==> src/rtl/mem_access_stage.sv <==
// MEM-stage data-memory controller: load/store -> req/ack transaction, stalls until done.
// Optional misaligned-access trap enabled by defining MEM_MISALIGN_TRAP_EN.
module mem_access_stage #(
   parameter int unsigned MAX_WAIT = 15,
   parameter int unsigned CNT_W    = 4
) (
   input  logic        CLK,
   input  logic        RST,
   input  logic        EX_MEM_READ,
   input  logic        EX_MEM_WRITE,
   input  logic [2:0]  EX_FUNC3,
   input  logic [31:0] EX_ADDR,
   input  logic [31:0] EX_STORE_DATA,
   output logic        MEM_STALL,
   output logic        DMEM_REQ,
   output logic        DMEM_WE,
   output logic [31:0] DMEM_ADDR,
   output logic [31:0] DMEM_WDATA,
   output logic [3:0]  DMEM_BE,
   input  logic [31:0] DMEM_RDATA,
   input  logic        DMEM_ACK,
   output logic [31:0] MEM_DATA_OUT,
   output logic        MEM_FAULT,
   output logic        MEM_MISALIGN
);

   typedef enum logic [1:0] {IDLE, REQ, DONE} state_t;
   typedef enum logic [1:0] {SZ_B, SZ_H, SZ_W} size_t;

   state_t           state;
   logic [CNT_W-1:0] wait_cnt;
   logic [1:0]       off_q;
   size_t            size_q;
   logic             load_q;

   logic             access;
   logic [1:0]       off;
   size_t            size;
   logic [3:0]       be;
   logic [31:0]      wdata;
   logic             misalign;
   logic             timeout;
   logic [31:0]      load_data;

   // Undefined FUNC3 encodings (011, 110, 111) fall into the word case.
   always_comb begin
      access = EX_MEM_READ | EX_MEM_WRITE;
      off    = EX_ADDR[1:0];
      size   = SZ_W;
      be     = 4'b1111;
      wdata  = EX_STORE_DATA;
      unique case (EX_FUNC3[1:0])
         2'b00: begin
            size  = SZ_B;
            be    = 4'b0001 << off;
            wdata = {4{EX_STORE_DATA[7:0]}};
         end
         2'b01: begin
            size  = SZ_H;
            be    = off[1] ? 4'b1100 : 4'b0011;
            wdata = {2{EX_STORE_DATA[15:0]}};
         end
         default: begin
            size  = SZ_W;
            be    = 4'b1111;
            wdata = EX_STORE_DATA;
         end
      endcase
   end

`ifdef MEM_MISALIGN_TRAP_EN
   assign misalign = ((size == SZ_H) && off[0]) || ((size == SZ_W) && (off != 2'b00));
`else
   assign misalign = 1'b0;
`endif

   assign timeout = (MAX_WAIT != 0) && (wait_cnt == CNT_W'(MAX_WAIT - 1));

   always_comb begin
      load_data = DMEM_RDATA;
      unique case (size_q)
         SZ_B:    load_data = {24'b0, DMEM_RDATA[{off_q, 3'b000} +: 8]};
         SZ_H:    load_data = off_q[1] ? {16'b0, DMEM_RDATA[31:16]} : {16'b0, DMEM_RDATA[15:0]};
         default: load_data = DMEM_RDATA;
      endcase
   end

   assign MEM_STALL = (state == REQ) || ((state == IDLE) && access);

   always_ff @(posedge CLK) begin
      if (RST) begin
         state        <= IDLE;
         wait_cnt     <= '0;
         off_q        <= '0;
         size_q       <= SZ_B;
         load_q       <= 1'b0;
         DMEM_REQ     <= 1'b0;
         DMEM_WE      <= 1'b0;
         DMEM_ADDR    <= '0;
         DMEM_WDATA   <= '0;
         DMEM_BE      <= '0;
         MEM_DATA_OUT <= '0;
         MEM_FAULT    <= 1'b0;
         MEM_MISALIGN <= 1'b0;
      end else begin
         MEM_FAULT    <= 1'b0;
         MEM_MISALIGN <= 1'b0;
         unique case (state)
            IDLE: begin
               if (access) begin
                  off_q  <= off;
                  size_q <= size;
                  load_q <= ~EX_MEM_WRITE;
                  if (misalign) begin
                     state        <= DONE;
                     MEM_MISALIGN <= 1'b1;
                     if (!EX_MEM_WRITE) MEM_DATA_OUT <= '0;
                  end else begin
                     state      <= REQ;
                     DMEM_REQ   <= 1'b1;
                     DMEM_WE    <= EX_MEM_WRITE;
                     DMEM_ADDR  <= {EX_ADDR[31:2], 2'b00};
                     DMEM_WDATA <= wdata;
                     DMEM_BE    <= be;
                     wait_cnt   <= '0;
                  end
               end
            end
            REQ: begin
               wait_cnt <= wait_cnt + CNT_W'(1);
               // Ack takes priority over a timeout landing in the same cycle.
               if (DMEM_ACK) begin
                  DMEM_REQ <= 1'b0;
                  DMEM_WE  <= 1'b0;
                  if (load_q) MEM_DATA_OUT <= load_data;
                  state    <= DONE;
               end else if (timeout) begin
                  DMEM_REQ  <= 1'b0;
                  DMEM_WE   <= 1'b0;
                  if (load_q) MEM_DATA_OUT <= '0;
                  MEM_FAULT <= 1'b1;
                  state     <= DONE;
               end
            end
            DONE:    state <= IDLE;
            default: state <= IDLE;
         endcase
      end
   end

endmodule

==> config.mk <==
export PLATFORM = asap7
export DESIGN_NAME = mem_access_stage
export DESIGN_NICKNAME = d
export VERILOG_FILES = /design/src/rtl/mem_access_stage.sv
export SDC_FILE = /design/constraint.sdc
export NUM_CORES = 1
export LEC_CHECK = 0
export ABC_AREA = 1
export BUFFER_PORTS_ARGS = -buffer_cell BUFx4_ASAP7_75t_R
export CORE_ASPECT_RATIO = 0.8
export CORE_MARGIN = 2
export CORE_UTILIZATION = 40
export CORNER = WC
export CTS_CLUSTER_SIZE = 14
export DETAILED_ROUTE_END_ITERATION = 10
export PLACE_DENSITY_LB_ADDON = 0.2
export SYNTH_ARGS = -nofsm -noshare
export SYNTH_HDL_FRONTEND = slang
export SYNTH_SLANG_ARGS = --single-unit
export TNS_END_PERCENT = 100
==> constraint.sdc <==
# times in ps, capacitances in fF
create_clock -name CLK -period 460 [get_ports CLK]
set_clock_uncertainty 20 [all_clocks]
set_input_delay 23 -clock CLK [delete_from_list [all_inputs] [get_ports CLK]]
set_output_delay 23 -clock CLK [all_outputs]
set_load 5 [all_outputs]
==> results of run 1 <==
[how the worst max path moves through the flow]
stage	from	endpoint	cells after the start
finish	state[1]	DMEM_WDATA[22]	7
global route	state[1]	DMEM_WDATA[22]	7
CTS	state[1]	DMEM_WDATA[22]	7
detailed placement	state[1]	DMEM_WDATA[22]	6
global placement	state[1]	DMEM_WDATA[22]	6
floorplan	state[0]	DMEM_ADDR[23]	6
[registers in the layout, summed over array words and instances (netlist names)]
signal        cells
DMEM_ADDR        30
DMEM_BE           4
DMEM_REQ          1
DMEM_WDATA       32
DMEM_WE           1
MEM_DATA_OUT     32
MEM_FAULT         1
load_q            1
off_q             2
size_q            2
state             2
wait_cnt          4
[layer usage]
metal  GRT usage [%]  wire length [um]
M7                 0                 0
M6                 0                 0
M5              3.81               143
M4              4.35               300
M3              14.5              1110
M2              18.1               950
[layout make-up]
cell class,instances,share of cell area (%)
multi-input cells,425,33.8
flip-flops and latches,112,25.0
clock inverters,4,0.335
clock buffers,12,1.00
inverters,141,4.76
tie cells,3,0.100
well taps,96,2.14
repair buffers,501,32.9
[logic make-up (layout without fill, tap and decap cells)]
logic type	count (synthesis)	after routing	synth area share (%)
AOI/OAI and AO/OA	257	257	33.5
buffers and inverters	196	658	11.9
and+or+nand+nor	168	168	17.2
DFF	112	112	37.5
other	1	3	0.0502
[per-stage QoR]
step | utilization, % | cell area, sq um | hold slack (ps) | power (mW) | setup WS (ps)
2_1_floorplan | - | 87.3 | 11.8 | 0.413 | 67.2
3_3_place_gp | 51.2 | 109 | 52.5 | 0.476 | 53.3
3_5_place_dp | 51.2 | 109 | 53.5 | 0.476 | 52.2
4_1_cts | 59.0 | 125 | -31.8 | 0.623 | 14.4
5_1_grt | 61.4 | 131 | 0.297 | 0.651 | 3.97
6_report | 61.4 | 131 | 0.0211 | 0.630 | 21.0
[worst min-delay path, stage by stage]
cell	delay, ps
BUFx4	34
INVx1	15
NAND2x1	14
OAI21x1	12
NOR2x1	14
OAI21x1	20
AOI21x1	15
[what timing repair did]
| action | 4_1_cts | 5_1_grt |
|---|---|---|
| endpoints found under the hold margin | 109 | 34 |
| endpoints found under the setup margin | 0 | 1 |
| resized for setup | 0 | 1 |
| hold buffers | 204 | 72 |
[cells in the final DEF (no fill, tap or decap), drive strengths merged]
master	instances
AO22	3
BUF	513
AO21	24
DFFHQN	112
AOI221	10
AOI211	1
AND3	21
AND2	15
OA211	2
OR3	9
OA21	89
AOI22	5
NAND2	94
AOI21	54
OAI21	66
OAI22	3
INV	145
TIELO	3
NAND3	2
NOR2	27
[power groups by stage]
stage	logic [mW]	clock network, mW	registers, mW
after floorplan	0.143	0	0.269
after global placement	0.205	0	0.271
after detailed placement	0.205	0	0.271
after CTS	0.236	0.127	0.261
after global routing	0.255	0.133	0.262
final	0.244	0.124	0.261
==> flow_metrics.env, run 1 <==
export IMPL_worst_pin_slew_ps=280
export IMPL_detail_route_antenna_nets=0
export IMPL_regArea_sq_um=32.7
export IMPL_vias=7890
export IMPL_slew_headroom_pct=12.6
export IMPL_ys_warn_count=1
export IMPL_track_usage_pct=8.26
export IMPL_p_per_area_nw_per_um2=4820
export IMPL_status="complete, no violations"
export IMPL_tns_ps=0
export IMPL_clock_sinks=112
export IMPL_rows=48
export IMPL_reg2reg_setup_slack_ps=21
export IMPL_grt_max_degree=61
export IMPL_die_w_um=20.5
export IMPL_grt_pass1_wl_mm=3.75
export IMPL_avgSynthCellArea_sq_um=0.119
export IMPL_nets=1297
export IMPL_synth_largest_area_cell="DFFHQNx1"
export IMPL_clk_latency_ps=100
export IMPL_ir_drop_v=0.00292
export IMPL_power_share_clock_pct=19.7
export IMPL_synthTopCellsByArea="DFFHQNx1 37%, OA21x2 10%, NAND2x1 9.3%"
export IMPL_power_leakage_nw=1770
export IMPL_syn_to_final_growth_pct=49.9
export IMPL_min_to="MEM_DATA_OUT[2]"
export IMPL_io_pins=209
export IMPL_cts_setup_buffers=0
export IMPL_avgRoutedWirePerCell_um=1.94
export IMPL_core_sq_um=213
export IMPL_cp_cell_sequence="NAND2x1 -> NOR2x1 -> BUFx4 -> OA21x2 -> OAI21x1 -> BUFx2 -> AOI21x1"
export IMPL_h_tree_depth=3
export IMPL_route_detailed_drc=0
export IMPL_min_path_type="primary input to flop"
export IMPL_hold_viol_final=0
export IMPL_cts_inserted_buffers=9
export IMPL_r2r_end="DMEM_WDATA[22]"
export IMPL_async_reset_ff_share_pct=0
export IMPL_fin_crit_sh_pct=95.4
export IMPL_first_pass_iters=3
export IMPL_first_iter_violations=136
export IMPL_synthTopCellsByCount="141 x INVx1, 112 x DFFHQNx1, 93 x NAND2x1, 89 x OA21x2, 66 x OAI21x1"
export IMPL_synth_cell_types=23
export IMPL_initial_core_util_pct=41.0
export IMPL_rsz0062_at_grt="no"
export IMPL_cts_path_max_buffers=2
export IMPL_slowest_delay_ps=102
export IMPL_cp_data_required_time_ps=517
export IMPL_grt_overflow=0
export IMPL_synth_seq_cells=112
export IMPL_end_kind="flop"
export IMPL_cap_violations=0
export IMPL_multi_input_area_sq_um=44.1
export IMPL_cts_tree="done"
export IMPL_path_max_fanout=45
export IMPL_drv_slew=0
export IMPL_dp_final_hpwl_mm=1.75
export IMPL_ys_flop_type="DFFHQNx1"
export IMPL_reg2reg_from="state[1]"
export IMPL_drive_above_1_share_pct=52.4
export IMPL_period_needed_ps=439
export IMPL_wirelength_mm=2.51
export IMPL_synth_top_area_share_pct=37.5
export IMPL_path_class="flop to flop"
export IMPL_seq_area_frac_synth_pct=37.5
export IMPL_first_global_vias=7254
export IMPL_pwr_share_comb_pct=38.8
export IMPL_io_buffers=204
export IMPL_reg2regPathDepth=7
export IMPL_cp_top_family="buffers and inverters"
export IMPL_die_area_sq_um=353
export IMPL_crit_arrival_ps=496
export IMPL_syn_inst=734
export IMPL_hold_start="DMEM_RDATA[10]"
export IMPL_p_sw_share_pct=33.6
export IMPL_sequentialPowerShare_pct=41.5
export IMPL_cp_slowest_cell="DFFHQNx1"
export IMPL_setup_viol=0
export IMPL_post_synth_top_count_cell="INVx1"
export IMPL_cts_root_buffer="BUFx4"
export IMPL_post_drt_via_cell_ratio=6.10
export IMPL_switching_power_mw=0.212
export IMPL_fillers=1175
export IMPL_hold_depth=7
export IMPL_start_kind="flop"
export IMPL_max_freq_mhz=2280
export IMPL_antennaDiodeCount=0
export IMPL_gp_congestion=0.570
export IMPL_stdcell_count=1294
export IMPL_dpl_cell_count=1002
export IMPL_netlist_area_sq_um=87.2
export IMPL_critical_path_buf_inv_count=2
export IMPL_cell_internal_pwr_mw=0.416
export IMPL_chipHeight_um=17.2
export IMPL_clk_pin_slew_ps=50
Power figures use the tool's default switching activity.
==> run 2: changes to the inputs <==
==> constraint.sdc (replaced) <==
# times in ps, capacitances in fF
create_clock -name CLK -period 490 [get_ports CLK]
set_clock_uncertainty 20 [all_clocks]
set_input_delay 24.5 -clock CLK [delete_from_list [all_inputs] [get_ports CLK]]
set_output_delay 24.5 -clock CLK [all_outputs]
set_load 5 [all_outputs]
==> flow_metrics.env, run 2 (same netlist as run 1, synthesis figures left out) <==
export IMPL_worst_hold_slack_ps=1.95
export IMPL_min_to="MEM_DATA_OUT[8]"
export IMPL_status="complete, no violations"
export IMPL_track_usage_pct=8.29
export IMPL_cp_data_required_time_ps=553
export IMPL_ir_drop_v=0.00283
export IMPL_initial_core_util_pct=41.0
export IMPL_end_kind="flop"
export IMPL_r2r_end="DMEM_WDATA[22]"
export IMPL_clock_sinks=112
export IMPL_path_class="flop to flop"
export IMPL_dpl_cell_count=995
export IMPL_worst_slack_ps=18.7
export IMPL_p_sw_share_pct=31.8
export IMPL_rsz0062_at_grt="no"
export IMPL_max_freq_mhz=2120
export IMPL_syn_to_final_growth_pct=47.7
export IMPL_min_path_type="primary input to flop"
export IMPL_fin_crit_sh_pct=96.2
export IMPL_wirelength_mm=2.48
export IMPL_start_kind="flop"
export IMPL_crit_arrival_ps=534
export IMPL_mostFrequentLayoutCells="257 x BUFx2, 213 x BUFx4, 139 x INVx1"
export IMPL_stdcell_count=1262
export IMPL_vias=7745
export IMPL_crit_top_cell="BUFx2"
export IMPL_reg2reg_setup_slack_ps=19
export IMPL_grt_overflow=0
export IMPL_grt_max_degree=62
export IMPL_die_w_um=20.5
export IMPL_cell_internal_pwr_mw=0.408
export IMPL_clk_pin_slew_ps=46
export IMPL_nets=1266
export IMPL_io_buffers=204
export IMPL_first_iter_violations=143
export IMPL_first_pass_iters=4
export IMPL_gp_congestion=0.562
export IMPL_drv_slew=0
export IMPL_final_area_sq_um=129
export IMPL_avgRoutedWirePerCell_um=1.97
export IMPL_cts_root_buffer="BUFx4"
export IMPL_final_core_util_pct=60.5
export IMPL_hold_depth=6
export IMPL_switching_power_mw=0.191
export IMPL_worst_pin_slew_ps=237
export IMPL_post_drt_via_cell_ratio=6.14
export IMPL_antennaDiodeCount=0
export IMPL_placed_area_sq_um=108
export IMPL_core_sq_um=213
export IMPL_chipHeight_um=17.2
export IMPL_path_max_fanout=61
export IMPL_clk_latency_ps=98
export IMPL_period_needed_ps=471
export IMPL_slew_headroom_pct=26.1
export IMPL_route_detailed_drc=0
export IMPL_cts_tree="done"
export IMPL_setup_viol=0
export IMPL_sequentialPowerShare_pct=40.8
export IMPL_io_pins=209
export IMPL_h_tree_depth=3
export IMPL_rows=48
export IMPL_p_per_area_nw_per_um2=4670
export IMPL_grt_pass1_wl_mm=3.76
export IMPL_die_area_sq_um=353
export IMPL_pwr_share_comb_pct=37.5
export IMPL_detail_route_antenna_nets=0
export IMPL_reg2regPathDepth=8
export IMPL_tns_ps=0
export IMPL_total_power_mw=0.601
export IMPL_wl_m2_um=946
export IMPL_dp_final_hpwl_mm=1.72
export IMPL_hold_viol_final=0
export IMPL_reg2reg_from="state[0]"
export IMPL_m3_length_mm=1.10
export IMPL_cap_violations=0
export IMPL_power_share_clock_pct=21.7
export IMPL_dp_slack_ps=75.5
export IMPL_cts_path_max_buffers=2
export IMPL_hold_start="DMEM_RDATA[8]"
export IMPL_cp_slowest_cell="DFFHQNx1"
export IMPL_final_common_cell="BUFx2"
export IMPL_cts_inserted_buffers=9
export IMPL_largestRegisters="DMEM_WDATA (32), MEM_DATA_OUT (32), DMEM_ADDR (30)"
export IMPL_first_global_vias=7151
export IMPL_power_leakage_nw=1740
export IMPL_route_m4_wl_um=296
export IMPL_slowest_delay_ps=111
export IMPL_drive_above_1_share_pct=51.1
export IMPL_fillers=1172
export IMPL_cp_cell_sequence="NAND2x1 -> NOR2x1 -> BUFx6f -> OA21x2 -> OAI21x1 -> BUFx2 -> AOI21x1 -> BUFx2"
## run 2: layout make-up
| cell class | instances | area, sq um | area share (%) |
|---|---|---|---|
| Inverter | 141 | 6.23 | 4.84 |
| Multi-Input combinational cell | 425 | 44.1 | 34.3 |
| Clock buffer | 15 | 2.07 | 1.61 |
| Sequential cell | 112 | 32.7 | 25.4 |
| Tap cell | 96 | 2.80 | 2.17 |
| Tie cell | 3 | 0.131 | 0.102 |
| Timing Repair Buffer | 470 | 40.7 | 31.6 |
## run 2: per-layer routing
metal | vias to the layer above | share of wire, % | global-route usage (%)
M1 | 3183 | - | -
M2 | 4028 | 38 | 18.3
M3 | 402 | 44 | 14.6
M4 | 132 | 12 | 4.51
M5 | 0 | 5.7 | 3.44
M6 | 0 | 0 | 0
M7 | - | 0 | 0
## run 2: timing repair
item	CTS	global route
resized for setup	0	1
hold endpoints to repair	107	30
setup buffers	0	0
setup endpoints to repair	0	1
hold buffers	204	48
## run 2: critical path: cells and delay by family (launching register included)
kind                   cells  cell delay, ps
buffers and inverters      3             151
flip-flops                 1             111
AO/OA/AOI/OAI              3              90
AND/OR/NAND/NOR            2              61
## run 2: worst max-delay path by stage
stage	startpoint	end	slack, ps	cells past startpoint
after floorplan	state[0]	DMEM_ADDR[23]	97	6
after global placement	state[0]	DMEM_WDATA[23]	75	6
after detailed placement	state[0]	DMEM_WDATA[23]	75	6
after CTS	state[0]	DMEM_WDATA[22]	15	8
after global routing	state[0]	DMEM_WDATA[22]	10	8
final	state[0]	DMEM_WDATA[22]	19	8
## run 2: power by group through the flow
stage | logic [mW] | clock network [mW] | registers, mW
after floorplan | 0.135 | 0 | 0.253
after CTS | 0.220 | 0.134 | 0.245
after global placement | 0.191 | 0 | 0.254
after global routing | 0.236 | 0.139 | 0.246
final | 0.225 | 0.131 | 0.245
after detailed placement | 0.192 | 0 | 0.254
==> run 3: changes to the inputs <==
--- a/config.mk
+++ b/config.mk
@@ -13,7 +13,7 @@
 export CORNER = WC
 export CTS_CLUSTER_SIZE = 14
 export DETAILED_ROUTE_END_ITERATION = 10
-export PLACE_DENSITY_LB_ADDON = 0.2
+export PLACE_DENSITY = 0.76
 export SYNTH_ARGS = -nofsm -noshare
 export SYNTH_HDL_FRONTEND = slang
 export SYNTH_SLANG_ARGS = --single-unit
==> flow_metrics.env, run 3 (same netlist as run 1, synthesis figures left out) <==
export IMPL_chipHeight_um=17.2
export IMPL_final_core_util_pct=61.6
export IMPL_mostFrequentLayoutCells="273 x BUFx2, 213 x BUFx4, 139 x INVx1"
export IMPL_clock_sinks=112
export IMPL_syn_to_final_growth_pct=50.4
export IMPL_worst_hold_slack_ps=4.32
export IMPL_wirelength_mm=2.55
export IMPL_regArea_sq_um=32.7
export IMPL_status="complete, no violations"
export IMPL_ir_drop_v=0.00380
export IMPL_p_per_area_nw_per_um2=4740
export IMPL_max_freq_mhz=2200
export IMPL_grt_overflow=0
export IMPL_r2r_end="DMEM_WDATA[22]"
export IMPL_worst_slack_ps=34.9
export IMPL_final_common_cell="BUFx2"
export IMPL_cts_inserted_buffers=9
export IMPL_core_sq_um=213
export IMPL_final_area_sq_um=131
export IMPL_die_area_sq_um=353
export IMPL_cts_path_max_buffers=2
export IMPL_hold_depth=5
export IMPL_setup_viol=0
export IMPL_rows=48
export IMPL_crit_start="state[0]"
export IMPL_first_iter_violations=114
export IMPL_end_kind="flop"
export IMPL_clk_pin_slew_ps=55
export IMPL_vias=7901
export IMPL_route_detailed_drc=0
export IMPL_path_max_fanout=61
export IMPL_multi_input_area_sq_um=44.1
export IMPL_drive_above_1_share_pct=51.9
export IMPL_first_global_vias=7233
export IMPL_period_needed_ps=455
export IMPL_antennaDiodeCount=0
export IMPL_io_pins=209
export IMPL_reg2reg_setup_slack_ps=35
export IMPL_post_drt_via_cell_ratio=6.17
export IMPL_total_power_mw=0.621
export IMPL_reg2regPathDepth=8
export IMPL_fillers=1054
export IMPL_rsz0062_at_grt="no"
export IMPL_clk_latency_ps=101
export IMPL_worst_pin_slew_ps=191
export IMPL_h_tree_depth=3
export IMPL_m2_usage_pct=17.7
export IMPL_stdcell_count=1281
export IMPL_crit_arrival_ps=521
export IMPL_die_w_um=20.5
export IMPL_initial_core_util_pct=41.0
export IMPL_cts_root_buffer="BUFx4"
export IMPL_fin_crit_sh_pct=92.9
export IMPL_dp_slack_ps=77.2
export IMPL_avgRoutedWirePerCell_um=1.99
export IMPL_min_to="DMEM_WDATA[13]"
export IMPL_drv_slew=0
export IMPL_path_class="flop to flop"
export IMPL_io_buffers=204
export IMPL_placed_area_sq_um=108
export IMPL_slew_headroom_pct=40.2
export IMPL_largestRegisters="DMEM_WDATA (32), MEM_DATA_OUT (32), DMEM_ADDR (30)"
export IMPL_hold_viol_final=0
export IMPL_track_usage_pct=8.41
export IMPL_min_path_type="primary input to flop"
export IMPL_cts_setup_buffers=0
export IMPL_start_kind="flop"
export IMPL_dpl_cell_count=997
export IMPL_dp_final_hpwl_mm=1.74
export IMPL_first_pass_iters=4
export IMPL_cap_violations=0
export IMPL_cts_tree="done"
export IMPL_tns_ps=0
export IMPL_hold_start="EX_STORE_DATA[13]"
export IMPL_cp_data_required_time_ps=556
export IMPL_power_leakage_nw=1780
export IMPL_nets=1284
export IMPL_grt_max_degree=62
export IMPL_reg2reg_from="state[0]"
export IMPL_gp_congestion=0.571
export IMPL_grt_pass1_wl_mm=3.82
export IMPL_grtUsagem4_pct=5.50
export IMPL_grt_m3_usage_pct=14.9
export IMPL_grt_busiest_layer="M2"
export IMPL_detail_route_antenna_nets=0
-- run 3: power by group --
group / switching (mW) / leakage (nW) / internal (mW)
combinational: 0.117 / 1420 / 0.111
sequential: 0.00747 / 306 / 0.237
clock: 0.0774 / 46.6 / 0.0698
-- run 3: cell type report --
class / instances / share of cell area [%]
tie: 3 / 0.100
sequential: 112 / 24.9
timing repair buffer: 488 / 32.4
clock buffer: 12 / 1.52
tap: 96 / 2.13
inverter: 141 / 4.75
multi-input combinational: 425 / 33.7
clock inverter: 4 / 0.500
-- run 3: layer usage --
layer  share of wire (%)  routed length (um)  up-vias
M7                     0                   0        -
M6                     0                   0        0
M5                   5.3                 134        0
M4                    14                 351      135
M3                    45                1140      480
M2                    36                 921     4066
M1                     -                   -     3220
-- run 3: how the worst max path moves through the flow --
stage / end / slack (ps)
finish: DMEM_WDATA[22] / 35
global route: DMEM_WDATA[22] / 13
CTS: DMEM_WDATA[22] / 14
detailed placement: DMEM_WDATA[23] / 77
global placement: DMEM_WDATA[23] / 81
floorplan: DMEM_ADDR[23] / 97
-- run 3: worst max-delay path, stage by stage (launching register included) --
cell	delay, ps
DFFHQNx1	113
NAND2x1	26
NOR2x1	37
BUFx6f	79
OA21x2	55
OAI21x1	16
BUFx2	38
AOI21x1	16
BUFx2	30
-- run 3: repair_timing --
action,in CTS,in global routing
endpoints found under the setup margin,0,1
gates resized for setup,0,1
hold buffers,203,63
hold endpoints to repair,103,34
